==> src/rtl/npu_tile_scheduler.sv <==
`default_nettype none
// ============================================================================
//  Module   : npu_tile_scheduler
//  Purpose  : Command sequencer in front of the tile processor. Accepts one
//             matrix command (op code + tile-grid size), walks every
//             (tile_i, tile_j) pair in row-major order, pulses tp_start for
//             each tile and waits for tp_done. Reports completion, progress
//             and error/abort status to the host.
//  Revision : 1.0 - initial release
// ----------------------------------------------------------------------------
//  Ports
//    clk, rst_n          : clock, asynchronous active-low reset
//    cmd_valid/ready     : command handshake (op, rows, cols)
//    cmd_op              : 0=MUL 1=ADD 2=SUB 3=CONV 4=DOT
//    cmd_rows/cmd_cols   : tile grid size, legal 1..8
//    abort               : host abort request
//    tp_start            : one-cycle start pulse to the tile processor
//    tp_tile_i/j         : current tile coordinates
//    tp_op_code          : latched op code
//    tp_done             : tile processor done (level or pulse)
//    busy                : command in progress
//    sched_done          : one-cycle pulse at command end
//    err / err_code      : sticky error, 0 none 1 bad cmd 2 timeout 3 abort
//    tiles_done          : tiles completed for the current/last command
// ============================================================================
module npu_tile_scheduler #(
    parameter int TIMEOUT_CYCLES = 4096,
    parameter int CNT_W          = 13
) (
    input  logic       clk,
    input  logic       rst_n,
    input  logic       cmd_valid,
    output logic       cmd_ready,
    input  logic [2:0] cmd_op,
    input  logic [3:0] cmd_rows,
    input  logic [3:0] cmd_cols,
    input  logic       abort,
    output logic       tp_start,
    output logic [2:0] tp_tile_i,
    output logic [2:0] tp_tile_j,
    output logic [2:0] tp_op_code,
    input  logic       tp_done,
    output logic       busy,
    output logic       sched_done,
    output logic       err,
    output logic [1:0] err_code,
    output logic [6:0] tiles_done
);

    localparam logic [CNT_W-1:0] c_timeout_last = CNT_W'(TIMEOUT_CYCLES - 1);

    localparam logic [1:0] c_err_none    = 2'd0;
    localparam logic [1:0] c_err_bad     = 2'd1;
    localparam logic [1:0] c_err_timeout = 2'd2;
    localparam logic [1:0] c_err_abort   = 2'd3;

    typedef enum logic [2:0] {
        S_IDLE   = 3'd0,
        S_ISSUE  = 3'd1,
        S_WAIT   = 3'd2,
        S_NEXT   = 3'd3,
        S_FINISH = 3'd4
    } state_t;

    state_t           r_state;
    logic [3:0]       r_rows;
    logic [3:0]       r_cols;
    logic [CNT_W-1:0] r_wait_cnt;
    logic             r_armed;
    logic             r_start;

    logic w_cmd_bad;
    logic w_done_hit;
    logic w_timeout;
    logic w_more_cols;
    logic w_more_rows;

    assign w_cmd_bad   = (cmd_op > 3'd4)
                       || (cmd_rows == 4'd0) || (cmd_rows > 4'd8)
                       || (cmd_cols == 4'd0) || (cmd_cols > 4'd8);
    // A done level carried over from the previous tile only counts once the
    // tile processor has been seen low at least once in this WAIT.
    assign w_done_hit  = r_armed && tp_done;
    assign w_timeout   = (r_wait_cnt == c_timeout_last);
    assign w_more_cols = ({1'b0, tp_tile_j} < (r_cols - 4'd1));
    assign w_more_rows = ({1'b0, tp_tile_i} < (r_rows - 4'd1));

    // The start pulse is registered; an abort sampled in the same ISSUE cycle
    // masks it so the tile processor never sees a start for an aborted tile.
    assign tp_start = r_start && !abort;

    always_ff @(posedge clk or negedge rst_n) begin
        if (!rst_n) begin
            r_state    <= S_IDLE;
            r_rows     <= 4'd0;
            r_cols     <= 4'd0;
            r_wait_cnt <= '0;
            r_armed    <= 1'b0;
            r_start    <= 1'b0;
            cmd_ready  <= 1'b1;
            tp_tile_i  <= 3'd0;
            tp_tile_j  <= 3'd0;
            tp_op_code <= 3'd0;
            busy       <= 1'b0;
            sched_done <= 1'b0;
            err        <= 1'b0;
            err_code   <= c_err_none;
            tiles_done <= 7'd0;
        end else begin
            r_start    <= 1'b0;
            sched_done <= 1'b0;

            case (r_state)
                S_IDLE: begin
                    if (cmd_valid) begin
                        tp_op_code <= cmd_op;
                        r_rows     <= cmd_rows;
                        r_cols     <= cmd_cols;
                        tp_tile_i  <= 3'd0;
                        tp_tile_j  <= 3'd0;
                        tiles_done <= 7'd0;
                        cmd_ready  <= 1'b0;
                        busy       <= 1'b1;
                        if (w_cmd_bad) begin
                            err        <= 1'b1;
                            err_code   <= c_err_bad;
                            sched_done <= 1'b1;
                            r_state    <= S_FINISH;
                        end else begin
                            err        <= 1'b0;
                            err_code   <= c_err_none;
                            r_start    <= 1'b1;
                            r_state    <= S_ISSUE;
                        end
                    end
                end

                S_ISSUE: begin
                    r_wait_cnt <= '0;
                    r_armed    <= 1'b0;
                    if (abort) begin
                        err        <= 1'b1;
                        err_code   <= c_err_abort;
                        sched_done <= 1'b1;
                        r_state    <= S_FINISH;
                    end else begin
                        r_state    <= S_WAIT;
                    end
                end

                S_WAIT: begin
                    if (abort) begin
                        err        <= 1'b1;
                        err_code   <= c_err_abort;
                        sched_done <= 1'b1;
                        r_state    <= S_FINISH;
                    end else if (w_done_hit) begin
                        tiles_done <= tiles_done + 7'd1;
                        r_state    <= S_NEXT;
                    end else if (w_timeout) begin
                        err        <= 1'b1;
                        err_code   <= c_err_timeout;
                        sched_done <= 1'b1;
                        r_state    <= S_FINISH;
                    end else begin
                        r_wait_cnt <= r_wait_cnt + 1'b1;
                        if (!tp_done) begin
                            r_armed <= 1'b1;
                        end
                    end
                end

                S_NEXT: begin
                    if (abort) begin
                        err        <= 1'b1;
                        err_code   <= c_err_abort;
                        sched_done <= 1'b1;
                        r_state    <= S_FINISH;
                    end else if (w_more_cols) begin
                        tp_tile_j  <= tp_tile_j + 3'd1;
                        r_start    <= 1'b1;
                        r_state    <= S_ISSUE;
                    end else if (w_more_rows) begin
                        tp_tile_j  <= 3'd0;
                        tp_tile_i  <= tp_tile_i + 3'd1;
                        r_start    <= 1'b1;
                        r_state    <= S_ISSUE;
                    end else begin
                        sched_done <= 1'b1;
                        r_state    <= S_FINISH;
                    end
                end

                S_FINISH: begin
                    cmd_ready <= 1'b1;
                    busy      <= 1'b0;
                    r_state   <= S_IDLE;
                end

                default: begin
                    cmd_ready <= 1'b1;
                    busy      <= 1'b0;
                    r_state   <= S_IDLE;
                end
            endcase
        end
    end

endmodule
`default_nettype wire

==> config.mk <==
export PLATFORM = ihp-sg13g2
export DESIGN_NAME = npu_tile_scheduler
export DESIGN_NICKNAME = d
export VERILOG_FILES = /design/src/rtl/npu_tile_scheduler.sv
export SDC_FILE = /design/constraint.sdc
export NUM_CORES = 1
export LEC_CHECK = 0
export BUFFER_PORTS_ARGS = -buffer_cell sg13g2_buf_2
export CAP_MARGIN = 20
export CORE_ASPECT_RATIO = 0.8
export CORE_MARGIN = 24
export CORE_UTILIZATION = 45
export CTS_CLUSTER_DIAMETER = 40
export DETAILED_ROUTE_END_ITERATION = 16
export PLACE_DENSITY = 0.73
export REMOVE_ABC_BUFFERS = 1
export SLEW_MARGIN = 25
export SYNTH_ARGS = -nofsm -noshare
export SYNTH_HDL_FRONTEND = slang
export SYNTH_SLANG_ARGS = --single-unit
==> constraint.sdc <==
create_clock -name clk -period 3.1 [get_ports clk]
set_clock_uncertainty 0.1 [all_clocks]
set_input_delay 0.155 -clock clk [delete_from_list [all_inputs] [get_ports clk]]
set_output_delay 0.155 -clock clk [all_outputs]
set_load 0.01 [all_outputs]
=== After elaboration in Yosys (flattened, before gate mapping) ===
Index checks and enable logic that the tools add are counted.

* Add/sub/neg operators: 6
* $lt $le $gt $ge: 5
* $mul: 0
* Reduce and logical (&&, ||, !) cells: 25
* Eq/ne operators: 18
* Shift-type cells: 0
* Divide/modulo/power cells: 0
* Multiplexer cells: 65
* Bitwise gates (word level): 1

{| class="wikitable"
|+ Operators with widths
! kind !! number
|-
| $mux 3 || 16
|-
| $mux 13 || 3
|-
| $mux 1 || 26
|-
| $pmux 13 s2 || 1
|-
| $mux 7 || 3
|-
| $ne 2x2->1 const B || 9
|-
| $reduce_and 5->1 || 3
|-
| $pmux 7 s2 || 1
|-
| $add 13x1->13 const B || 1
|-
| $eq 13x12->1 const B || 1
|-
| $pmux 3 s2 || 2
|-
| $pmux 3 s4 || 1
|-
| $reduce_and 4->1 || 3
|-
| $mux 2 || 5
|-
| $ne 3x3->1 const B || 3
|-
| $gt 4x4->1 const B || 2
|-
| $logic_not 4->1 || 2
|-
| $lt 3x4->1 || 2
|-
| $pmux 1 s2 || 4
|-
| $sub 4x1->4 const B || 2
|-
| $add 7x1->7 const B || 1
|-
| $add 3x1->3 const B || 2
|-
| $eq 3x2->1 const B || 2
|-
| $pmux 2 s3 || 1
|-
| 16 further kinds || 24
|}

* Bits in latches: 0
* Input bits: 16
* Register bits: 48
* Memory bits (writable): 0
* Word-level logic and storage cells: 135
* Memories kept: 0
* Output and inout bits: 23
* Memory bits (read-only): 0

=== Longest topological paths before layout ===
Gate-level depths: netlist (run 1).

* Depth after elaboration: 8
* Depth in mapped cells: 8
* Gate-level depth less buffers: 6

=== Least setup slack after synthesis (run 1) ===
OpenSTA, ideal clock, no wires.

* Kind: register -> register
* Start point: register r_wait_cnt[0]
* End point: register r_wait_cnt[11]
* Setup slack: 1.776 ns
* Required time: 2.871 ns
* Path buffers: 2
* Period minus slack after synthesis: 1.324 ns
* Data arrival time: 1.095 ns
* Setup time: 0.129 ns
* Stages on the path, launching flop included: 9
* Cells stage by stage: dfrbpq_1 and4_1 buf_2 and4_1 a221oi_1 buf_4 nor2_2 o21ai_1 o21ai_1

* Word-level cells in the longest chain between the ends: 5
* Elaborated cells between the ends (all ways): 8
* Classes of those cells: add/sub: 1; eq/ne: 2; mux: 4; reduce/logical: 1

{| class="wikitable"
|+ RTL lines
! item !! line !! text
|-
| from (decl) || 68 || <nowiki>logic [CNT_W-1:0] r_wait_cnt;</nowiki>
|-
| from (signal assigned) || 166 || <nowiki>r_wait_cnt <= r_wait_cnt + 1'b1;</nowiki>
|-
| $add 13x1->13 || 166 ||
|-
| $mux 13 || 160 || <nowiki>end else if (w_timeout) begin</nowiki>
|-
| $mux 13 || 157 || <nowiki>end else if (w_done_hit) begin</nowiki>
|-
| $mux 13 || 152 || <nowiki>if (abort) begin</nowiki>
|-
| $pmux 13 s2 || 113 || <nowiki>case (r_state)</nowiki>
|}

Several ways; a longest one is shown, not always the timed one. The select of a mux whose other input is x is not followed.
A chain may end at the register's enable or synchronous reset.

=== Final worst setup path (run 1) ===
Ends and elaborated chain as after synthesis.

==> flow_summary.yaml, run 1 <==
floorplan:
  die_x_um: 161.4
  die_h_um: 138.7
  start_util: 0.4698
  io_pins: 39
  taps: 0
  design.die.area_mm2: 0.02238
  core_area_mm2: 0.009849
  std_cell_rows: 23
timing:
  rsz0062_at_grt: "no"
  drv_slew: 0
  setup_violations: 0
  max_slew_margin: 0.7865
  fin_tns_setup_ns: 0
  tightest_slew_ns: 0.5353
  finalCritPeriodShare: 0.5953
  layout_min_cycle_time_ns: 1.845
  finalHoldViolCount: 0
  drv_fanout: 0
  fmax_ghz: 0.5419
  whs_ns: 0.01940
  worst_slack_ns: 1.255
synth:
  yosysTopAreaCellShare: 0.5083
  yosys.area.top_type: "dfrbpq_1"
  syn_area_per_cell_um2: 16.70
  synth_most_common_cell: "dfrbpq_1"
  ys.flop_type: "dfrbpq_1"
  synthCells: 277
  ys_seq_area_frac: 0.5083
  synthTopCellsByCount: "dfrbpq_1, o21ai_1, nor2_1, a21oi_1, nand2_1"
  yosysUniqueCellTypes: 33
  ys_top_cells_by_area: "dfrbpq_1, o21ai_1, mux2_1, a21oi_1, nor2_1"
  ys_seq_elements: 48
  synth_area_mm2: 0.004627
  yosys_warnings: 1
global_routing:
  grt-ovfl-total: 0
  grt_util_all_layers: 0.05039
  grt_pass1_vias: 2156
  antenna_found_initial: 0
  grt_max_degree: 9
  use_metal4: 0
  grt_pass1_wl_um: 12870
  grtUsagemetal3: 0.08197
  top_usage_layer: "Metal2"
  grt_util_metal2: 0.1241
critical_path:
  worstSetupStartpoint: "r_wait_cnt[0]$_DFFE_PN0P_"
  end_kind: "register"
  crit_family: "compound AO/OA/AOI/OAI gates"
  rrSetupSlack_ns: 1.25
  required_ns: 3.12
  critical_path.max_stage_delay_ns: 0.45
  start_kind: "register"
  crit_fanout: 8
  reg2reg_from: "r_wait_cnt[0]$_DFFE_PN0P_"
  slowest_stage: "a221oi_1"
  crit_chain: "and4_1 -> and4_1 -> a221oi_1 -> buf_1 -> nor2_2 -> buf_1 -> o21ai_1 -> o21ai_1"
  arrival_ns: 1.87
  cp_num_buf_inv: 2
  critical_path_class: "register to register"
placement:
  placed_cells: 318
  dp_hpwl_um: 6333
  placed_area_mm2: 0.004961
  pre_cts_ws_ns: 1.270
  gp_congestion: 0.5128
  port_buffers: 38
detailed_routing:
  wirelength_um: 8042
  drtPass1Iterations: 4
  drc_errors: 0
  vias: 2126
  avgRoutedWirePerCell_um: 24.37
  drtAntennaViolNets: 0
  first_iter_violations: 134
  routed_via_density: 6.442
cts:
  cts.sinks: 48
  clock_latency_ns: 0.24
  cts_tree: "done"
  clk_pin_slew_ns: 0.05
  ctsResizeCount: 0
  cts.root.buffer_cell: "buf_4"
  cts_buffer_depth: 2
  cts_setup_buffers: 0
  h-tree-depth: 3
  cts_buffers: 9
flow_run:
  drv_cap: 0
finish:
  diodes: 0
  drive_above_1_share: 0.1727
  stdcell_count: 330
  areaGrowthSynthToFinish_pct: 11.10
  final_area_mm2: 0.005140
  fin_util: 0.5219
  fin_nets: 348
power:
  peakVddDrop_uv: 2722
  power_density_mw_per_mm2: 336.4
  finalPower_mw: 1.729
  p_leak_nw: 322.2
min_path:
  worstHoldStart: "cmd_cols[0]"
  min_path_type: "input port to register"
run_status:
  outcome: "completed"
## worst reg2reg max path, stage delays in order (launching register included)
cell and delay, ns:
dfrbpq_1 0.23, and4_1 0.16, and4_1 0.14, a221oi_1 0.45, buf_1 0.25, nor2_2 0.10, buf_1 0.15, o21ai_1 0.11
o21ai_1 0.05
## routing by layer
layer   wire, um  vias to the layer above
Metal1         -                     1114
Metal2      4160                      969
Metal3      3714                       43
Metal4       167                        0
Metal5         0                        -
## sequential cells by signal, indices dropped and copies added, names as in the netlist, 2 cells and up
signal / count
r_state: 3
tp_tile_j: 3
tp_tile_i: 3
r_rows: 4
tiles_done: 7
tp_op_code: 3
r_wait_cnt: 13
r_cols: 4
err_code: 2
## power by group
group          internal [mW]  total [mW]  switching (mW)
Clock                  0.107       0.236           0.129
Sequential              1.03        1.11          0.0771
Combinational          0.193       0.386           0.193
Total                   1.33        1.73           0.400
## final timing paths
kind	cells past startpoint	endpoint
max	8	r_wait_cnt[11]$_DFFE_PN0P_
min	2	r_cols[0]$_DFFE_PN0P_
max reg2reg	8	r_wait_cnt[11]$_DFFE_PN0P_
min reg2reg	2	r_wait_cnt[12]$_DFFE_PN0P_
max in group asynchronous	3	tp_op_code[0]$_DFFE_PN0P_
min in group asynchronous	1	tiles_done[5]$_DFFE_PN0P_
## layout by cell type (no fill, tap or decap), types with 4 or more instances in the layout
cell and count:
nor2b_1 6, nand3b_1 6, dfrbpq_1 48, inv_1 15, a21oi_1 22, buf_4 9, and2_1 13, a22oi_1 4
a221oi_1 4, nor2_1 23, nand3_1 12, nand2_1 16, nor3_1 9, o21ai_1 35, buf_2 38, buf_1 13
mux2_1 14, a21o_1 6, nand2b_1 6
## cell type report
cell class | instances | area [um2]
multi-input cells | 203 | 2081
clock buffers | 9 | 130.6
repair buffers | 54 | 488.1
inverters | 16 | 88.91
flip-flops and latches | 48 | 2351
fillers | 542 | 4708
## kinds of logic (layout without fill, tap and decap cells)
family	count (synthesis)	in the layout	share of synthesized area
AOI/OAI and AO/OA	72	72	0.1533
and+or+nand+nor	110	110	0.2173
xor gates and xnor gates	5	5	0.01569
DFF	48	48	0.5083
muxes	16	16	0.06353
buffers and inverters	26	79	0.04196
## timing repair
action	CTS	global route
setup endpoints to repair	0	0
hold buffers	0	3
hold endpoints to repair	0	3
(Power assumes the default switching activity.)
==> inputs of run 2 (changes only) <==
--- a/config.mk
+++ b/config.mk
@@ -5,6 +5,7 @@
 export SDC_FILE = /design/constraint.sdc
 export NUM_CORES = 1
 export LEC_CHECK = 0
+export ABC_AREA = 1
 export BUFFER_PORTS_ARGS = -buffer_cell sg13g2_buf_2
 export CAP_MARGIN = 20
 export CORE_ASPECT_RATIO = 0.8
@@ -12,7 +13,7 @@
 export CORE_UTILIZATION = 45
 export CTS_CLUSTER_DIAMETER = 40
 export DETAILED_ROUTE_END_ITERATION = 16
-export PLACE_DENSITY = 0.73
+export PLACE_DENSITY = 0.76
 export REMOVE_ABC_BUFFERS = 1
 export SLEW_MARGIN = 25
 export SYNTH_ARGS = -nofsm -noshare
==> constraint.sdc (replaced) <==
create_clock -name clk -period 1.6 [get_ports clk]
set_clock_uncertainty 0.1 [all_clocks]
set_input_delay 0.08 -clock clk [delete_from_list [all_inputs] [get_ports clk]]
set_output_delay 0.08 -clock clk [all_outputs]
set_load 0.01 [all_outputs]
==> run 2 against run 1 <==
  * Die area down 1.3%
  * Synthesized cell count up 11%
  * Worst hold slack improved by 0.074 ns
  * First-iteration DRC count increased by 23%
  * Combinational power grew 150%
  * Critical path depth up 4
  * Via count up 5.6%
  * Global-route usage is 0.33 points higher
  * Register-to-register slack got worse by 1.2 ns
  * Largest power group unchanged
==> flow_summary.yaml, run 2 <==
timing:
  tightest_slew_ns: 0.2217
  fin_tns_setup_ns: 0
  layout_min_cycle_time_ns: 1.534
  finalCritPeriodShare: 0.9587
  whs_ns: 0.09372
  drv_fanout: 0
  finalHoldViolCount: 0
  worst_slack_ns: 0.06604
  fmax_ghz: 0.6519
  drv_slew: 0
  max_slew_margin: 0.9116
  rsz0062_at_grt: "yes"
  setup_violations: 0
global_routing:
  antenna_found_initial: 0
  grt_pass1_wl_um: 13710
  grt_util_all_layers: 0.05368
  grt_pass1_vias: 2282
  grt_max_degree: 9
  grt-ovfl-total: 0
placement:
  dp_hpwl_um: 6730
  gp_congestion: 0.5051
  port_buffers: 38
  placed_area_mm2: 0.004971
  placed_cells: 359
  pre_cts_ws_ns: 0.02645
power:
  power_switching_share: 0.2542
  peakVddDrop_uv: 9055
  p_leak_nw: 291.7
  p_seq_frac: 0.608
  internal_power_mw: 2.687
  combPwrFrac: 0.266
  power_switching_uw: 916.0
  finalPower_mw: 3.603
  clkPwrFrac: 0.126
  power_density_mw_per_mm2: 664.6
floorplan:
  die_x_um: 160.3
  io_pins: 39
  taps: 0
  design.die.area_mm2: 0.02210
  std_cell_rows: 23
  die_h_um: 137.9
  start_util: 0.4671
  core_area_mm2: 0.009723
finish:
  stdcell_count: 387
  fin_util: 0.5576
  top_register: "r_wait_cnt"
  fin_nets: 405
  largest_register_ff_count: 13
  diodes: 0
  top_regs: "r_wait_cnt: 13 flops, tiles_done: 7 flops"
  drive_above_1_share: 0.1757
  areaGrowthSynthToFinish_pct: 19.38
  final_cell_mix: "inv_1, nand2_1, dfrbpq_1"
  final_area_mm2: 0.005421
critical_path:
  end_kind: "register"
  crit_chain: "nand2_2 -> nor2b_2 -> nand4_1 -> buf_1 -> nor2_1 -> nand2_2 -> nor2_2 -> nand2_2 -> nor2_1 -> inv_1 -> nand2_1 -> a21oi_1"
  start_kind: "register"
  arrival_ns: 1.55
  critical_path.max_stage_delay_ns: 0.22
  required_ns: 1.62
  crit_fanout: 5
  critical_path_class: "register to register"
  slowest_stage: "dfrbpq_2"
  cp_num_buf_inv: 2
  cp_common_cell: "nand2_2"
  crit_family: "simple AND/OR/NAND/NOR gates"
synth:
  yosys_warnings: 1
  yosys.area.top_type: "dfrbpq_1"
  synth_area_mm2: 0.004541
  ys.flop_type: "dfrbpq_1"
  synth_most_common_cell: "nand2_1"
  synth-xor-area-share: 0.02237
  yosysUniqueCellTypes: 28
  syn_area_per_cell_um2: 14.74
  synthCells: 308
  ys_seq_elements: 48
  yosysTopAreaCellShare: 0.5178
  synthSimpleGateAreaFrac: 0.2545
  ys_seq_area_frac: 0.5178
  ys_top_cells_by_area: "dfrbpq_1, nand2_1, a21oi_1, inv_1, nand3_1"
  synthTopCellsByCount: "nand2_1, dfrbpq_1, inv_1, a21oi_1, nor2_1"
  synth-compound-area-share: 0.1035
  synthMuxAreaShare: 0.02797
  synth_comb_area_leader: "simple AND/OR/NAND/NOR gates"
detailed_routing:
  drc_errors: 0
  first_iter_violations: 165
  vias: 2244
  wirelength_um: 8592
  avgRoutedWirePerCell_um: 22.20
  routed_via_density: 5.798
  drtAntennaViolNets: 0
  drtPass1Iterations: 4
cts:
  cts_buffer_depth: 2
  cts_buffers: 9
  clock_latency_ns: 0.23
  cts.root.buffer_cell: "buf_4"
  h-tree-depth: 3
  cts_tree: "done"
  clk_pin_slew_ns: 0.04
  cts.sinks: 48
min_path:
  min_path_type: "input port to register"
run_status:
  outcome: "completed"
flow_run:
  drv_cap: 0
==> run 2: cell types whose count changed in the layout (fill, tap and decap cells not counted), sizes merged, moves of 10 or more <==
cell / delta
buf: +12
dlygate4sd3: +11
nand2: +37
and2: -10
nand3: +14
o21ai: -17
inv: +33
==> run 2: final cells by class <==
| type | instances | area [um2] |
|---|---|---|
| clock buffers | 9 | 130.6 |
| inverters | 49 | 274.0 |
| flip-flops and latches | 48 | 2355 |
| fillers | 564 | 4302 |
| repair buffers | 77 | 782.0 |
| multi-input cells | 204 | 1880 |
==> run 2: cells by family (layout without fill, tap and decap cells) <==
logic type,after synthesis,in the layout
buffers and inverters,56,135
flip-flops,48,48
multiplexers,7,7
AO/OA/AOI/OAI,51,51
AND/OR/NAND/NOR,139,139
XOR/XNOR,7,7
==> run 2: layer usage <==
metal | vias up | track usage | routed length (um)
Metal5 | - | 0 | 0
Metal4 | 0 | 0.0002020 | 233
Metal3 | 50 | 0.08819 | 3914
Metal2 | 1002 | 0.1309 | 4444
Metal1 | 1192 | - | -
==> run 2: worst paths after layout <==
kind,to,cells after the start,startpoint,slack [ns]
setup / recovery,r_wait_cnt[12]$_DFFE_PN0P_,12,r_wait_cnt[0]$_DFFE_PN0P_,0.07
hold / removal,r_state[1]$_DFFE_PN0P_,3,abort,0.09
setup reg to reg,r_wait_cnt[12]$_DFFE_PN0P_,12,r_wait_cnt[0]$_DFFE_PN0P_,0.07
hold reg to reg,err$_DFFE_PN0P_,2,err$_DFFE_PN0P_,0.19
max in group asynchronous,r_wait_cnt[11]$_DFFE_PN0P_,4,rst_n,0.61
min in group asynchronous,r_wait_cnt[12]$_DFFE_PN0P_,2,rst_n,0.32
==> run 2: timing repair <==
item / in CTS / in global routing
hold buffers: 14 / 0
setup buffers: 0 / 5
endpoints found under the hold margin: 17 / 0
endpoints found under the setup margin: 0 / 21
resized for setup: 0 / 10
==> run 2: tightest hold or removal path: cells and delay by family <==
family / cells / cell delay, ns
AND/OR/NAND/NOR: 1 / 0.10
AO/OA/AOI/OAI: 1 / 0.12
buffers and inverters: 1 / 0.09
==> run 2: power by group through the flow <==
stage | clock network (mW) | registers (mW) | logic, mW
floorplan | 0 | 2.20 | 0.579
global placement | 0 | 2.20 | 0.886
detailed placement | 0 | 2.21 | 0.924
CTS | 0.467 | 2.19 | 0.942
global route | 0.510 | 2.22 | 1.08
finish | 0.453 | 2.19 | 0.958
==> inputs of run 3 (changes only) <==
--- a/config.mk
+++ b/config.mk
@@ -5,15 +5,13 @@
 export SDC_FILE = /design/constraint.sdc
 export NUM_CORES = 1
 export LEC_CHECK = 0
-export ABC_AREA = 1
 export BUFFER_PORTS_ARGS = -buffer_cell sg13g2_buf_2
 export CAP_MARGIN = 20
 export CORE_ASPECT_RATIO = 0.8
-export CORE_MARGIN = 24
 export CORE_UTILIZATION = 45
 export CTS_CLUSTER_DIAMETER = 40
 export DETAILED_ROUTE_END_ITERATION = 16
-export PLACE_DENSITY = 0.76
+export PLACE_DENSITY = 0.73
 export REMOVE_ABC_BUFFERS = 1
 export SLEW_MARGIN = 25
 export SYNTH_ARGS = -nofsm -noshare
==> constraint.sdc (replaced) <==
create_clock -name clk -period 1.79 [get_ports clk]
set_clock_uncertainty 0.1 [all_clocks]
set_input_delay 0.0895 -clock clk [delete_from_list [all_inputs] [get_ports clk]]
set_output_delay 0.0895 -clock clk [all_outputs]
set_load 0.01 [all_outputs]
==> run 3 against run 2 <==
  * Power down 16%
  * Flip-flop and latch count unchanged
  * Clock power down 9.3%
  * Critical path type unchanged
  * Largest cell class unchanged
  * Highest routed layer unchanged
==> flow_summary.yaml, run 3 (synthesis gave the netlist of run 1 again) <==
run_status:
  outcome: "completed"
detailed_routing:
  wirelength_um: 8270
  drtAntennaViolNets: 0
  first_iter_violations: 78
  drtPass1Iterations: 4
  vias: 2163
  routed_via_density: 6.162
  avgRoutedWirePerCell_um: 23.56
  drc_errors: 0
placement:
  gp_congestion: 0.4964
  placed_area_mm2: 0.005033
  port_buffers: 38
  dp_hpwl_um: 6247
floorplan:
  die_x_um: 148.4
  std_cell_rows: 23
  die_h_um: 125.7
  start_util: 0.4718
  design.die.area_mm2: 0.01865
  taps: 0
  io_pins: 39
  core_area_mm2: 0.009807
critical_path:
  rrSetupSlack_ns: 0.24
  start_kind: "register"
  arrival_ns: 1.56
  crit_chain: "and4_1 -> and4_1 -> a221oi_1 -> buf_1 -> buf_1 -> nand3_1 -> o21ai_1"
  critical_path_class: "register to register"
  required_ns: 1.80
  slowest_stage: "dfrbpq_1"
  crit_fanout: 8
  critical_path.max_stage_delay_ns: 0.24
  end_kind: "register"
  cp_num_buf_inv: 2
  crit_family: "simple AND/OR/NAND/NOR gates"
finish:
  final_area_mm2: 0.005392
  final_cell_mix: "dfrbpq_1, buf_2, o21ai_1"
  drive_above_1_share: 0.1624
  fin_util: 0.5499
  areaGrowthSynthToFinish_pct: 16.55
  top_regs: "r_wait_cnt: 13 flops, tiles_done: 7 flops"
  layout_commonest_cell: "dfrbpq_1"
  largest_register_ff_count: 13
  top_register: "r_wait_cnt"
  fin_nets: 369
  diodes: 0
timing:
  finalCritPeriodShare: 0.8682
  drv_fanout: 0
  tightest_slew_ns: 0.3114
  layout_min_cycle_time_ns: 1.554
  setup_violations: 0
  fmax_ghz: 0.6435
  finalHoldViolCount: 0
  drv_slew: 0
  fin_tns_setup_ns: 0
  max_slew_margin: 0.8758
  rsz0062_at_grt: "no"
power:
  p_seq_frac: 0.635
  power_density_mw_per_mm2: 562.0
  p_leak_nw: 304.8
  power_switching_share: 0.2321
  clkPwrFrac: 0.136
  power_switching_uw: 703.3
  internal_power_mw: 2.327
  combPwrFrac: 0.230
  peakVddDrop_uv: 8837
cts:
  cts_setup_buffers: 0
  cts_buffer_depth: 2
  clk_pin_slew_ns: 0.05
  clock_latency_ns: 0.24
  cts.root.buffer_cell: "buf_4"
  cts.sinks: 48
  cts_tree: "done"
  cts_buffers: 9
  h-tree-depth: 3
global_routing:
  grt_util_all_layers: 0.06219
  grtUsagemetal3: 0.1042
  grt_pass1_wl_um: 13220
  grt-ovfl-total: 0
  antenna_found_initial: 0
  top_usage_layer: "Metal2"
  grt_pass1_vias: 2218
  use_metal4: 0
  grt_util_metal2: 0.1495
  grt_max_degree: 9
min_path:
  min_path_type: "input port to register"
flow_run:
  drv_cap: 0
run 3: cell types whose count changed in the layout (fill, tap and decap cells not counted), sizes merged, moves of 7 or more:
| cell | previous run | this run |
|---|---|---|
| inv | 49 | 16 |
| and2 | 3 | 13 |
| mux2 | 7 | 16 |
| a21oi | 30 | 23 |
| o21ai | 18 | 35 |
| nand3 | 26 | 12 |
| nand2 | 53 | 16 |
run 3: worst paths after layout:
kind,from,to,cells past startpoint
max in group asynchronous,rst_n,r_wait_cnt[10]$_DFFE_PN0P_,4
min,abort,tp_tile_j[0]$_DFFE_PN0P_,4
max reg2reg,r_wait_cnt[0]$_DFFE_PN0P_,r_wait_cnt[2]$_DFFE_PN0P_,7
min reg2reg,r_wait_cnt[12]$_DFFE_PN0P_,r_wait_cnt[12]$_DFFE_PN0P_,2
min in group asynchronous,rst_n,r_rows[1]$_DFFE_PN0P_,2
max,r_wait_cnt[0]$_DFFE_PN0P_,r_wait_cnt[2]$_DFFE_PN0P_,7
run 3: what timing repair did:
| item | 4_1_cts | 5_1_grt |
|---|---|---|
| resized for setup | 0 | 0 |
| hold endpoints to repair | 17 | 0 |
| hold buffers | 14 | 0 |
run 3: power groups by stage:
stage	Clock [mW]	Combinational [mW]	Sequential (mW)
floorplan	0	0.428	1.93
global placement	0	0.667	1.93
global route	0.461	0.771	1.95
detailed placement	0	0.681	1.94
finish	0.411	0.696	1.92
CTS	0.428	0.703	1.92
run 3: cell type report:
class                           count  area, um2
Fill cell                         551       4414
Multi-Input combinational cell    203       2081
Clock buffer                        9      130.6
Timing Repair Buffer               75      740.3
Sequential cell                    48       2351
Inverter                           16      88.91
run 3: worst reg2reg max path: cells and delay by family, from the launching register on:
kind | cells | stage delay (ns)
AND/OR/NAND/NOR | 3 | 0.43
buffers and inverters | 2 | 0.36
AO/OA/AOI/OAI | 2 | 0.31
flip-flops | 1 | 0.24
run 3: metal layers:
layer,vias to the layer above,routed length [um],part of all wire
Metal5,-,0,0
Metal4,0,156,0.019
Metal3,29,3717,0.45
Metal2,970,4397,0.53
Metal1,1164,-,-
run 3: per-stage QoR:
| step | hold slack, ns | setup slack [ns] | instances | total power, mW |
|---|---|---|---|---|
| after CTS | 0.03206 | 0.2562 | 351 | 3.054 |
| after global placement | 0.1709 | 0.3441 | 328 | 2.600 |
| final | 0.04954 | 0.2360 | 351 | 3.030 |
| after floorplan | 0.08651 | 0.1883 | 267 | 2.359 |
| after global routing | 0.04342 | 0.1105 | 351 | 3.182 |
| after detailed placement | 0.1744 | 0.2676 | 328 | 2.623 |
